`src/rtl/display_cfg_axil_responder_pkg.sv`:
```
// Shared constants, state encodings and small helpers for the display config
// AXI4-Lite responder.
package display_cfg_pkg;

   localparam int AXI_ADDR_W = 7;
   localparam int AXI_DATA_W = 32;
   localparam int REG_IDX_W  = 5;

   localparam logic [1:0] AXI_RESP_OKAY   = 2'b00;
   localparam logic [1:0] AXI_RESP_SLVERR = 2'b10;
   localparam logic [1:0] AXI_RESP_DECERR = 2'b11;

   localparam int STATUS_BUSY_BIT = 10;
   localparam int STATUS_OVR_BIT  = 11;

   typedef enum logic [1:0] {
      W_ADDR = 2'd0,
      W_DATA = 2'd1,
      W_RESP = 2'd2
   } wr_state_t;

   typedef enum logic {
      R_ADDR = 1'b0,
      R_DATA = 1'b1
   } rd_state_t;

   // Status is read-only: writes to it are slave errors, reads are fine.
   function automatic logic [1:0] decode_resp(input logic [REG_IDX_W-1:0] idx,
                                              input int reg_num,
                                              input int status_idx,
                                              input logic is_write);
      if (int'(idx) >= reg_num)
         return AXI_RESP_DECERR;
      else if (is_write && int'(idx) == status_idx)
         return AXI_RESP_SLVERR;
      else
         return AXI_RESP_OKAY;
   endfunction

   function automatic logic [AXI_DATA_W-1:0] status_word(input logic [AXI_DATA_W-1:0] ext,
                                                         input logic ovr,
                                                         input logic busy);
      logic [AXI_DATA_W-1:0] w;
      w                  = ext;
      w[STATUS_BUSY_BIT] = busy;
      w[STATUS_OVR_BIT]  = ovr;
      return w;
   endfunction

endpackage

```
`src/rtl/display_cfg_axil_responder_if.sv`:
```
// AXI4-Lite bundle between the panel-config master and the config responder.
interface display_cfg_axil_responder_if;
   import display_cfg_pkg::*;

   logic [AXI_ADDR_W-1:0] awaddr;
   logic                  awvalid;
   logic                  awready;
   logic [AXI_DATA_W-1:0] wdata;
   logic                  wvalid;
   logic                  wready;
   logic                  bvalid;
   logic                  bready;
   logic [1:0]            bresp;
   logic [AXI_ADDR_W-1:0] araddr;
   logic                  arvalid;
   logic                  arready;
   logic [AXI_DATA_W-1:0] rdata;
   logic [1:0]            rresp;
   logic                  rvalid;
   logic                  rready;

   modport master (
      output awaddr, awvalid, wdata, wvalid, bready, araddr, arvalid, rready,
      input  awready, wready, bvalid, bresp, arready, rdata, rresp, rvalid
   );

   modport slave (
      input  awaddr, awvalid, wdata, wvalid, bready, araddr, arvalid, rready,
      output awready, wready, bvalid, bresp, arready, rdata, rresp, rvalid
   );

endinterface

```
`src/rtl/display_cfg_axil_responder_busy_timer.sv`:
```
// Busy countdown after each data-register write; flags overrun when a new
// write lands while the previous one is still being absorbed.
module display_cfg_busy_timer #(
   parameter int BUSY_CYCLES = 8
) (
   input  logic i_axi_clk,
   input  logic i_rst,
   input  logic load,
   output logic busy,
   output logic overrun
);

   localparam int CNT_W = (BUSY_CYCLES < 1) ? 1 : $clog2(BUSY_CYCLES + 1);

   logic [CNT_W-1:0] cnt;
   logic             load_while_busy;

   assign busy            = (cnt != '0);
   assign load_while_busy = load && busy;

   // Reload beats decrement; overrun clears on the edge the count hits zero.
   always_ff @(posedge i_axi_clk or posedge i_rst) begin
      if (i_rst) begin
         cnt     <= '0;
         overrun <= 1'b0;
      end else if (load) begin
         cnt <= CNT_W'(BUSY_CYCLES);
         if (load_while_busy)
            overrun <= 1'b1;
      end else if (busy) begin
         cnt <= cnt - CNT_W'(1);
         if (cnt == CNT_W'(1))
            overrun <= 1'b0;
      end
   end

endmodule

```
`src/rtl/display_cfg_axil_responder.sv`:
```
// AXI4-Lite config register bank for the display/DSI controller: independent
// write (AW->W->B) and read (AR->R) FSMs over a word-indexed register array.
module display_cfg_axil_responder
   import display_cfg_pkg::*;
#(
   parameter int REG_NUM     = 32,
   parameter int STATUS_IDX  = 9,
   parameter int BUSY_CYCLES = 8
) (
   input  logic                         i_axi_clk,
   input  logic                         i_rst,
   display_cfg_axil_responder_if.slave  axi,
   input  logic [AXI_DATA_W-1:0]        i_status,
   output logic                         o_reg_we,
   output logic [REG_IDX_W-1:0]         o_reg_idx,
   output logic [AXI_DATA_W-1:0]        o_reg_wdata,
   output logic                         o_busy
);

   logic [AXI_DATA_W-1:0] regs [REG_NUM];

   logic busy, overrun;
   logic unused_addr_lsbs;
   assign unused_addr_lsbs = ^{axi.awaddr[1:0], axi.araddr[1:0]};

   // ---------------- write channel ----------------
   wr_state_t            wr_state, wr_state_n;
   logic [REG_IDX_W-1:0] aw_idx, aw_idx_n;
   logic                 awready_n, wready_n, bvalid_n;
   logic [1:0]           bresp_n, wr_resp;
   logic                 commit, wr_ok;

   assign wr_resp = decode_resp(aw_idx, REG_NUM, STATUS_IDX, 1'b1);
   assign wr_ok   = commit && (wr_resp == AXI_RESP_OKAY);

   always_comb begin
      wr_state_n = wr_state;
      aw_idx_n   = aw_idx;
      awready_n  = axi.awready;
      wready_n   = axi.wready;
      bvalid_n   = axi.bvalid;
      bresp_n    = axi.bresp;
      commit     = 1'b0;
      case (wr_state)
         W_ADDR: begin
            awready_n = 1'b1;
            if (axi.awvalid && axi.awready) begin
               aw_idx_n   = axi.awaddr[6:2];
               awready_n  = 1'b0;
               wready_n   = 1'b1;
               wr_state_n = W_DATA;
            end
         end
         W_DATA: begin
            if (axi.wvalid && axi.wready) begin
               commit     = 1'b1;
               wready_n   = 1'b0;
               bvalid_n   = 1'b1;
               bresp_n    = wr_resp;
               wr_state_n = W_RESP;
            end
         end
         W_RESP: begin
            if (axi.bvalid && axi.bready) begin
               bvalid_n   = 1'b0;
               awready_n  = 1'b1;
               wr_state_n = W_ADDR;
            end
         end
         default: wr_state_n = W_ADDR;
      endcase
   end

   always_ff @(posedge i_axi_clk or posedge i_rst) begin
      if (i_rst) begin
         wr_state    <= W_ADDR;
         aw_idx      <= '0;
         axi.awready <= 1'b0;
         axi.wready  <= 1'b0;
         axi.bvalid  <= 1'b0;
         axi.bresp   <= AXI_RESP_OKAY;
      end else begin
         wr_state    <= wr_state_n;
         aw_idx      <= aw_idx_n;
         axi.awready <= awready_n;
         axi.wready  <= wready_n;
         axi.bvalid  <= bvalid_n;
         axi.bresp   <= bresp_n;
      end
   end

   always_ff @(posedge i_axi_clk or posedge i_rst) begin
      if (i_rst) begin
         for (int i = 0; i < REG_NUM; i++)
            regs[i] <= '0;
      end else if (wr_ok) begin
         for (int i = 0; i < REG_NUM; i++)
            if (aw_idx == REG_IDX_W'(i))
               regs[i] <= axi.wdata;
      end
   end

   // Strobe mirrors the committed write for one cycle; idx/data hold after.
   always_ff @(posedge i_axi_clk or posedge i_rst) begin
      if (i_rst) begin
         o_reg_we    <= 1'b0;
         o_reg_idx   <= '0;
         o_reg_wdata <= '0;
      end else begin
         o_reg_we <= wr_ok;
         if (wr_ok) begin
            o_reg_idx   <= aw_idx;
            o_reg_wdata <= axi.wdata;
         end
      end
   end

   display_cfg_busy_timer #(
      .BUSY_CYCLES (BUSY_CYCLES)
   ) u_busy_timer (
      .i_axi_clk (i_axi_clk),
      .i_rst     (i_rst),
      .load      (wr_ok),
      .busy      (busy),
      .overrun   (overrun)
   );

   assign o_busy = busy;

   // ---------------- read channel ----------------
   rd_state_t             rd_state, rd_state_n;
   logic [REG_IDX_W-1:0]  rd_idx;
   logic [AXI_DATA_W-1:0] rd_word, rdata_n;
   logic [1:0]            rresp_n;
   logic                  arready_n, rvalid_n;

   assign rd_idx = axi.araddr[6:2];

   // Sampled from pre-edge state, so a same-cycle write returns the old value.
   always_comb begin
      rd_word = '0;
      if (int'(rd_idx) == STATUS_IDX) begin
         rd_word = status_word(i_status, overrun, busy);
      end else begin
         for (int i = 0; i < REG_NUM; i++)
            if (rd_idx == REG_IDX_W'(i))
               rd_word = regs[i];
      end
   end

   always_comb begin
      rd_state_n = rd_state;
      arready_n  = axi.arready;
      rvalid_n   = axi.rvalid;
      rdata_n    = axi.rdata;
      rresp_n    = axi.rresp;
      case (rd_state)
         R_ADDR: begin
            arready_n = 1'b1;
            if (axi.arvalid && axi.arready) begin
               arready_n  = 1'b0;
               rvalid_n   = 1'b1;
               rdata_n    = rd_word;
               rresp_n    = decode_resp(rd_idx, REG_NUM, STATUS_IDX, 1'b0);
               rd_state_n = R_DATA;
            end
         end
         R_DATA: begin
            if (axi.rvalid && axi.rready) begin
               rvalid_n   = 1'b0;
               arready_n  = 1'b1;
               rd_state_n = R_ADDR;
            end
         end
         default: rd_state_n = R_ADDR;
      endcase
   end

   always_ff @(posedge i_axi_clk or posedge i_rst) begin
      if (i_rst) begin
         rd_state    <= R_ADDR;
         axi.arready <= 1'b0;
         axi.rvalid  <= 1'b0;
         axi.rdata   <= '0;
         axi.rresp   <= AXI_RESP_OKAY;
      end else begin
         rd_state    <= rd_state_n;
         axi.arready <= arready_n;
         axi.rvalid  <= rvalid_n;
         axi.rdata   <= rdata_n;
         axi.rresp   <= rresp_n;
      end
   end

endmodule

```
`src/flat_wrapper.sv`:
```
// flat-port wrapper written by rule: the top's interface ports become plain ports
module display_cfg_axil_responder_flat import display_cfg_pkg::*;
#(
   parameter int REG_NUM     = 32,
   parameter int STATUS_IDX  = 9,
   parameter int BUSY_CYCLES = 8
)
  (i_axi_clk, i_rst, i_status, o_reg_we, o_reg_idx, o_reg_wdata, o_busy, axi_awaddr, axi_awvalid, axi_wdata, axi_wvalid, axi_bready, axi_araddr, axi_arvalid, axi_rready, axi_awready, axi_wready, axi_bvalid, axi_bresp, axi_arready, axi_rdata, axi_rresp, axi_rvalid);
  display_cfg_axil_responder_if axi_i ();
  input  logic i_axi_clk;
  input  logic i_rst;
  input  logic [AXI_DATA_W-1:0] i_status;
  output logic o_reg_we;
  output logic [REG_IDX_W-1:0] o_reg_idx;
  output logic [AXI_DATA_W-1:0] o_reg_wdata;
  output logic o_busy;
  input wire logic [$bits(axi_i.awaddr)-1:0] axi_awaddr;
  input wire logic [$bits(axi_i.awvalid)-1:0] axi_awvalid;
  input wire logic [$bits(axi_i.wdata)-1:0] axi_wdata;
  input wire logic [$bits(axi_i.wvalid)-1:0] axi_wvalid;
  input wire logic [$bits(axi_i.bready)-1:0] axi_bready;
  input wire logic [$bits(axi_i.araddr)-1:0] axi_araddr;
  input wire logic [$bits(axi_i.arvalid)-1:0] axi_arvalid;
  input wire logic [$bits(axi_i.rready)-1:0] axi_rready;
  output wire logic [$bits(axi_i.awready)-1:0] axi_awready;
  output wire logic [$bits(axi_i.wready)-1:0] axi_wready;
  output wire logic [$bits(axi_i.bvalid)-1:0] axi_bvalid;
  output wire logic [$bits(axi_i.bresp)-1:0] axi_bresp;
  output wire logic [$bits(axi_i.arready)-1:0] axi_arready;
  output wire logic [$bits(axi_i.rdata)-1:0] axi_rdata;
  output wire logic [$bits(axi_i.rresp)-1:0] axi_rresp;
  output wire logic [$bits(axi_i.rvalid)-1:0] axi_rvalid;
  assign axi_i.awaddr = axi_awaddr;
  assign axi_i.awvalid = axi_awvalid;
  assign axi_i.wdata = axi_wdata;
  assign axi_i.wvalid = axi_wvalid;
  assign axi_i.bready = axi_bready;
  assign axi_i.araddr = axi_araddr;
  assign axi_i.arvalid = axi_arvalid;
  assign axi_i.rready = axi_rready;
  assign axi_awready = axi_i.awready;
  assign axi_wready = axi_i.wready;
  assign axi_bvalid = axi_i.bvalid;
  assign axi_bresp = axi_i.bresp;
  assign axi_arready = axi_i.arready;
  assign axi_rdata = axi_i.rdata;
  assign axi_rresp = axi_i.rresp;
  assign axi_rvalid = axi_i.rvalid;
  display_cfg_axil_responder #(.REG_NUM(REG_NUM), .STATUS_IDX(STATUS_IDX), .BUSY_CYCLES(BUSY_CYCLES)) u_core (.i_axi_clk(i_axi_clk), .i_rst(i_rst), .axi(axi_i), .i_status(i_status), .o_reg_we(o_reg_we), .o_reg_idx(o_reg_idx), .o_reg_wdata(o_reg_wdata), .o_busy(o_busy));
endmodule
```
`config.mk`:
```
export PLATFORM = ihp-sg13g2
export DESIGN_NAME = display_cfg_axil_responder_flat
export DESIGN_NICKNAME = d
export VERILOG_FILES = /design/src/rtl/display_cfg_axil_responder_pkg.sv /design/src/rtl/display_cfg_axil_responder_if.sv /design/src/rtl/display_cfg_axil_responder_busy_timer.sv /design/src/rtl/display_cfg_axil_responder.sv /design/src/flat_wrapper.sv
export SDC_FILE = /design/constraint.sdc
export NUM_CORES = 2
export LEC_CHECK = 0
export BUFFER_PORTS_ARGS = -buffer_cell sg13g2_buf_2
export CORE_ASPECT_RATIO = 0.6
export CORE_MARGIN = 22
export CORE_UTILIZATION = 55
export CTS_CLUSTER_SIZE = 4
export DETAILED_ROUTE_END_ITERATION = 12
export GPL_TIMING_DRIVEN = 0
export PLACE_DENSITY = 0.78
export SLEW_MARGIN = 30
export SYNTH_ARGS = -nofsm -noshare
export SYNTH_HDL_FRONTEND = slang
export SYNTH_SLANG_ARGS = --single-unit
```
`constraint.sdc`:
```
create_clock -name i_axi_clk -period 19.72 [get_ports i_axi_clk]
set_clock_uncertainty 0.2 [all_clocks]
set_input_delay 0.986 -clock i_axi_clk [delete_from_list [all_inputs] [get_ports i_axi_clk]]
set_output_delay 0.986 -clock i_axi_clk [all_outputs]
set_load 0.02 [all_outputs]
```
-- Yosys cells after proc, flatten, opt, wreduce, memory -nomap -nowiden
Index checks and enable logic that the tools add are counted.
- output and inout bits: 80
- flip-flop bits (word level): 1114
- bitwise operators: 1
- reductions and logical operators: 58
- mux-type cells: 64
- add/subtract/negate cells: 1
- equal/unequal tests: 73
- operators by type and width (operator ; count):
    32-bit two-way mux ; 33
    5-bit == test (second input constant) ; 34
    5-bit by 4-bit == test with 1-bit output (second input constant) ; 16
    2-bit AND reduction ; 37
    5-bit by 3-bit == test with 1-bit output (second input constant) ; 8
    5-bit by 2-bit == test with 1-bit output (second input constant) ; 4
    1-bit two-way mux ; 18
    1-bit case mux with 2 select lines ; 6
    3-bit AND reduction ; 4
    5-bit by 1-bit == test with 1-bit output (second input constant) ; 2
    5-bit zero test ; 2
    2-bit by 1-bit inequality test with 1-bit output (second input constant) ; 5
    2-bit nonzero test ; 5
    2-bit two-way mux ; 4
    4-bit two-way mux ; 2
    1-bit logical AND ; 7
    2-bit case mux with 3 select lines ; 1
    4-bit by 1-bit == test with 1-bit output (second input constant) ; 1
    2-bit zero test ; 2
    4-bit nonzero test ; 1
    4-bit by 1-bit subtractor with 4-bit output (second input constant) ; 1
    2-bit by 1-bit == test with 1-bit output (second input constant) ; 1
    2-bit == test (second input constant) ; 1
    2-bit inequality test (second input constant) ; 1
    1-bit NOT ; 1

-- Depth between registers and ports, before layout
- depth in word-level cells: 34
- mapped depth: 12
- depth with buffers taken out: 6

-- By module
A second synthesis with hierarchy kept.
- cell total of the unflattened synthesis: 3605
- area, all modules: 89623.4 µm²
- modules (own cells, without submodules) (module ; area each (µm²) ; times used ; cells each):
    display_cfg_axil_responder ; 89215.1 ; 1 ; 3583
    display_cfg_busy_timer ; 408.2 ; 1 ; 22

-- Worst setup path before layout
No wires, ideal clock.
- path kind: input to register
- start point: in axi_wvalid
- end point: reg u_core.regs[352] in the netlist's numbering
- data required time: 19.398 ns
- setup time: 0.122 ns
- arrival time: 1.957 ns
- slack: 17.440 ns
- stages: 11
- cells stage by stage: nand2_2 -> nor3_2 -> buf_8 -> and2_2 -> buf_8 -> nand3b_1 -> buf_4 -> nor2_2 -> buf_8 -> buf_16 -> mux2_1
- word-level cells in the longest chain between the ends: 5
- ends and longest elaborated chain (element ; line ; RTL):
    from (decl) ; flat_wrapper.sv:20 ; input wire logic [$bits(axi_i.wvalid)-1:0] axi_wvalid;
    1-bit logical AND ; display_cfg_axil_responder.sv:55 ; if (axi.wvalid && axi.wready) begin
    1-bit two-way mux ; display_cfg_axil_responder.sv:55 ;
    1-bit two-way mux ; display_cfg_axil_responder.sv:44 ; case (wr_state)
    1-bit logical AND ; display_cfg_axil_responder.sv:34 ; assign wr_ok = commit && (wr_resp == AXI_RESP_OKAY);
    2-bit AND reduction (no line) ; n/a ;
    to (signal, indexed assignment) ; display_cfg_axil_responder.sv:99 ; regs[i] <= axi.wdata;
    to (decl) ; display_cfg_axil_responder.sv:20 ; logic [AXI_DATA_W-1:0] regs [REG_NUM];
No other way between the ends.
A chain may end at the register's enable or synchronous reset.

-- Worst setup path after layout
- start point: in axi_araddr[4]
- end point: reg, netlist name u_core.axi.rdata[7]
- word-level cells in the longest chain between the ends: 34
- elaborated cells on any way between the ends: 66
- ends and longest elaborated chain (element ; line ; RTL):
    from (decl) ; flat_wrapper.sv:22 ; input wire logic [$bits(axi_i.araddr)-1:0] axi_araddr;
    5-bit zero test ; display_cfg_axil_responder.sv:146 ; if (rd_idx == REG_IDX_W'(i))
    32-bit two-way mux (32 in a row) ; display_cfg_axil_responder.sv:146 ;
    32-bit two-way mux * ; display_cfg_axil_responder.sv:142 ; if (int'(rd_idx) == STATUS_IDX) begin
Every way passes the cells marked *; elsewhere a longest branch is shown, timed or not.

==> flow_summary_export.csv <==
group,metric,value,unit
pwr,powerDensity,62.9,nW/um^2
pwr,power,7070,uW
placement,place.gp.congestion,0.544,
clock_network,cts_tree,"done",
finish,final_cells,4617,
floorplanning,dieHeight,357,microns
floorplanning,core_area,161000,sq um
worst_setup_path,r2r_slack,16940,ps
hold_path,min_path_type,"flop to flop",
floorplanning,die_area,202000,sq um
hold_path,min_from,"u_core.axi.rdata[2]$_DFFE_PP0P_",
finish,antennaDiodeCount,0,
synth,syn_inst,3593,
synth,synth-simple-area-share,5.23,%
floorplanning,die_x,565,microns
timing,rsz0062_at_grt,"false",
outcome,failed_checks,"fanout limit",
hold_path,worstHoldPathCells,2,
drt,firstDrtPassIters,5,
worst_setup_path,critPathCaptureType,"flop",
timing,slew_violations,0,
worst_setup_path,rr_endpoint,"u_core.axi.rdata[11]$_DFFE_PP0P_",
run,drv_cap,0,
clock_network,clk_pin_slew,20,ps
floorplanning,row_count,82,
finish,n_fill_cell,5987,
worst_setup_path,critical_path_peak_fanout,8,
timing,fin_crit_sh,20.7,%
worst_setup_path,critPathMaxStageDelay,530,ps
clock_network,cts_buffer_depth,4,
floorplanning,io_pins,165,
global_route,grt_pass1_wl,430000,microns
worst_setup_path,cp-start-kind,"input pin",
floorplanning,tapCellCount,0,
worst_setup_path,arrival,4150,ps
drt,wl_metal2,113000,microns
synth,synthFlopType,"dfrbpq_1",
worst_setup_path,critical_path_required,19790,ps
clock_network,post-cts-setup-buffer-count,0,
synth,synth_compound_area_share,6.56,%
placement,dp_hpwl,245000,microns
finish,fin_nets,4657,
drt,wl,331000,microns
clock_network,clk_latency,440,ps
worst_setup_path,cp_common_cell,"buf_8",
floorplanning,start_util,55.6,%
synth,synth_seq_area_share,59.1,%
finish,multiInputGateArea,29600,sq um
placement,placedCellCount,4218,
synth,postSynthAreaPerCell,25.0,sq um
outcome,status,"finished, violations left",
finish,drive_above_1_share,18.3,%
finish,post-route-util,69.7,%
clock_network,cts_buffers,352,
global_route,grt_max_degree,17,
drt,drt_iter0_drc,4667,
timing,hold_viol,0,
timing,fmax,0.245,GHz
drt,wl_metal3,158000,microns
timing,hold_slack,85.6,ps
timing,maxSlewHeadroom,68.2,%
timing,final-setup-viol-count,0,
global_route,grt_pass1_vias,39400,
clock_network,cts_resized,0,
timing,finalCriticalPeriod,4080,ps
clock_network,hold_buffers,0,
worst_setup_path,r2r_cells,9,
synth,synth_area,89700,sq um
global_route,track_usage,20.6,%
worst_setup_path,r2r_start,"u_core.rd_state$_DFF_PP0_",
finish,synthToLayoutAreaGrowth,25.4,%
synth,yosysUniqueCellTypes,36,
drt,metal4_length,36100,microns
global_route,grt_overflow,0,
hold_path,holdPathEnd,"u_core.axi.rdata[2]$_DFFE_PP0P_",
drt,ant_nets,0,
clock_network,cts-root-buf,"buf_16",
worst_setup_path,critPathTopFamily,"buffers and inverters",
clock_network,cts.sinks,1081,
synth,synth_xor_xnor_area_share,0,%
finish,regArea,53000,sq um
clock_network,htree_num_levels,6,
timing,fanout_violations,1,
worst_setup_path,crit_path_cell_trace,"buf_8, buf_8, buf_1, nand2_2, buf_8, buf_1, nor2_1, buf_8, buf_1, buf_8, buf_1, a22oi_1, nand4_1, nor4_1, o21ai_1",
global_route,antenna_found_initial,1,
drt,num_vias,39900,
pwr,p_leak,4.33,uW
synth,yosys_warnings,1,
synth,synthMuxAreaShare,21.2,%
worst_setup_path,slowest_stage,"nor4_1",
worst_setup_path,critPathKind,"input pin to flop",
drt,routed_via_density,8.65,
synth,ys_seq_elements,1081,
synth,synth_comb_area_leader,"multiplexers",
worst_setup_path,crit_buf_inv,9,
drt,drc,0,
timing,tightest_slew,797,ps
placement,io_buffers,118,
pwr,ir_worst_vdd,1.75,mV
drt,wl_per_cell,71.6,microns
cell families after synthesis:
logic type / count (synthesis)
buffers and inverters: 447
DFF: 1081
and+or+nand+nor: 470
other: 1
AOI/OAI and AO/OA: 546
muxes: 1048
power breakdown:
part | internal, uW | switching [uW] | total [uW]
clock network | 2920 | 1040 | 3960
logic | 28.9 | 107 | 137
registers | 2970 | 0 | 2970
routing by layer:
layer   vias to the layer above  global-route usage (%)  part of all wire (%)
Metal1                    16200                       -                     -
Metal4                      747                    4.46                    11
Metal5                        -                    4.68                   7.2
Metal2                    19500                    36.5                    34
Metal3                     3499                    36.4                    48
sequential cells by signal, summed over array words and instances (netlist names), 2 cells and up:
register and flops:
u_core.regs 992, u_core.wr_state 2, u_core.aw_idx 5, u_core.o_reg_idx 5, u_core.u_busy_timer.cnt 4, u_core.o_reg_wdata 32, u_core.axi.rdata 32
area by class of cell:
type | count | share of cell area (%)
plain buffers | 430 | 6.22
clock buffers | 397 | 16.0
clock inverters | 2 | 0.0113
inverters | 17 | 0.106
multi-input cells | 2064 | 26.3
flip-flops and latches | 1081 | 47.1
tie cells | 3 | 0.0194
repair buffers | 623 | 4.21
worst min-delay path, stage by stage, from the launching register on:
cell and delay (ps):
dfrbpq_1 170, nand2_1 40, o21ai_1 40
cell usage after synthesis, types with 12 or more instances:
master,number,area (sq um)
a21oi_1,24,218
a221oi_1,20,290
a22oi_1,446,4840
and3_1,15,191
and4_1,12,174
buf_1,148,1070
buf_16,35,1590
buf_2,45,408
buf_4,93,1350
buf_8,109,2570
dfrbpq_1,1081,53000
inv_1,14,76.2
mux2_1,1048,19000
nand2_1,68,494
nand2b_1,18,163
nand3_1,33,299
nand3b_1,15,191
nand4_1,112,1220
nor2_1,48,348
nor2_2,24,261
nor2b_1,15,136
nor3_1,36,327
nor4_1,31,337
o21ai_1,49,445
layout by cell type, fill, tap and decap left out, drive strengths merged:
cell,n
a21o,7
a21oi,24
a221oi,20
a22oi,446
and2,11
and3,15
and4,12
buf,1450
dfrbpq,1081
inv,19
mux2,1048
nand2,70
nand2b,22
nand3,33
nand3b,15
nand4,112
nor2,72
nor2b,15
nor3,47
nor4,34
o21ai,49
or2,9
or3,3
tielo,3
how the worst max path moves through the flow:
stage	from	to	slack [ps]	depth (start not counted)
6_report	axi_araddr[4]	u_core.axi.rdata[7]$_DFFE_PP0P_	15640	15
5_1_grt	axi_araddr[4]	u_core.axi.rdata[7]$_DFFE_PP0P_	15680	15
4_1_cts	axi_araddr[4]	u_core.axi.rdata[7]$_DFFE_PP0P_	15820	15
3_5_place_dp	axi_araddr[4]	u_core.axi.rdata[7]$_DFFE_PP0P_	15360	15
3_3_place_gp	i_rst	u_core.regs[525]$_DFFE_PP0P_	-7340	2
2_1_floorplan	i_rst	u_core.aw_idx[0]$_DFFE_PP0P_	230	1
per-stage QoR:
stage / cell area, sq um / setup TNS (ps) / setup WS [ps]
detailed placement: 94400 / 0 / 15360
floorplan: 89700 / 0 / 233
CTS: 112000 / 0 / 15820
finish: 112000 / 0 / 15640
global placement: 90800 / -7062310 / -7340
global route: 112000 / 0 / 15680
Power figures use the tool's default switching activity.
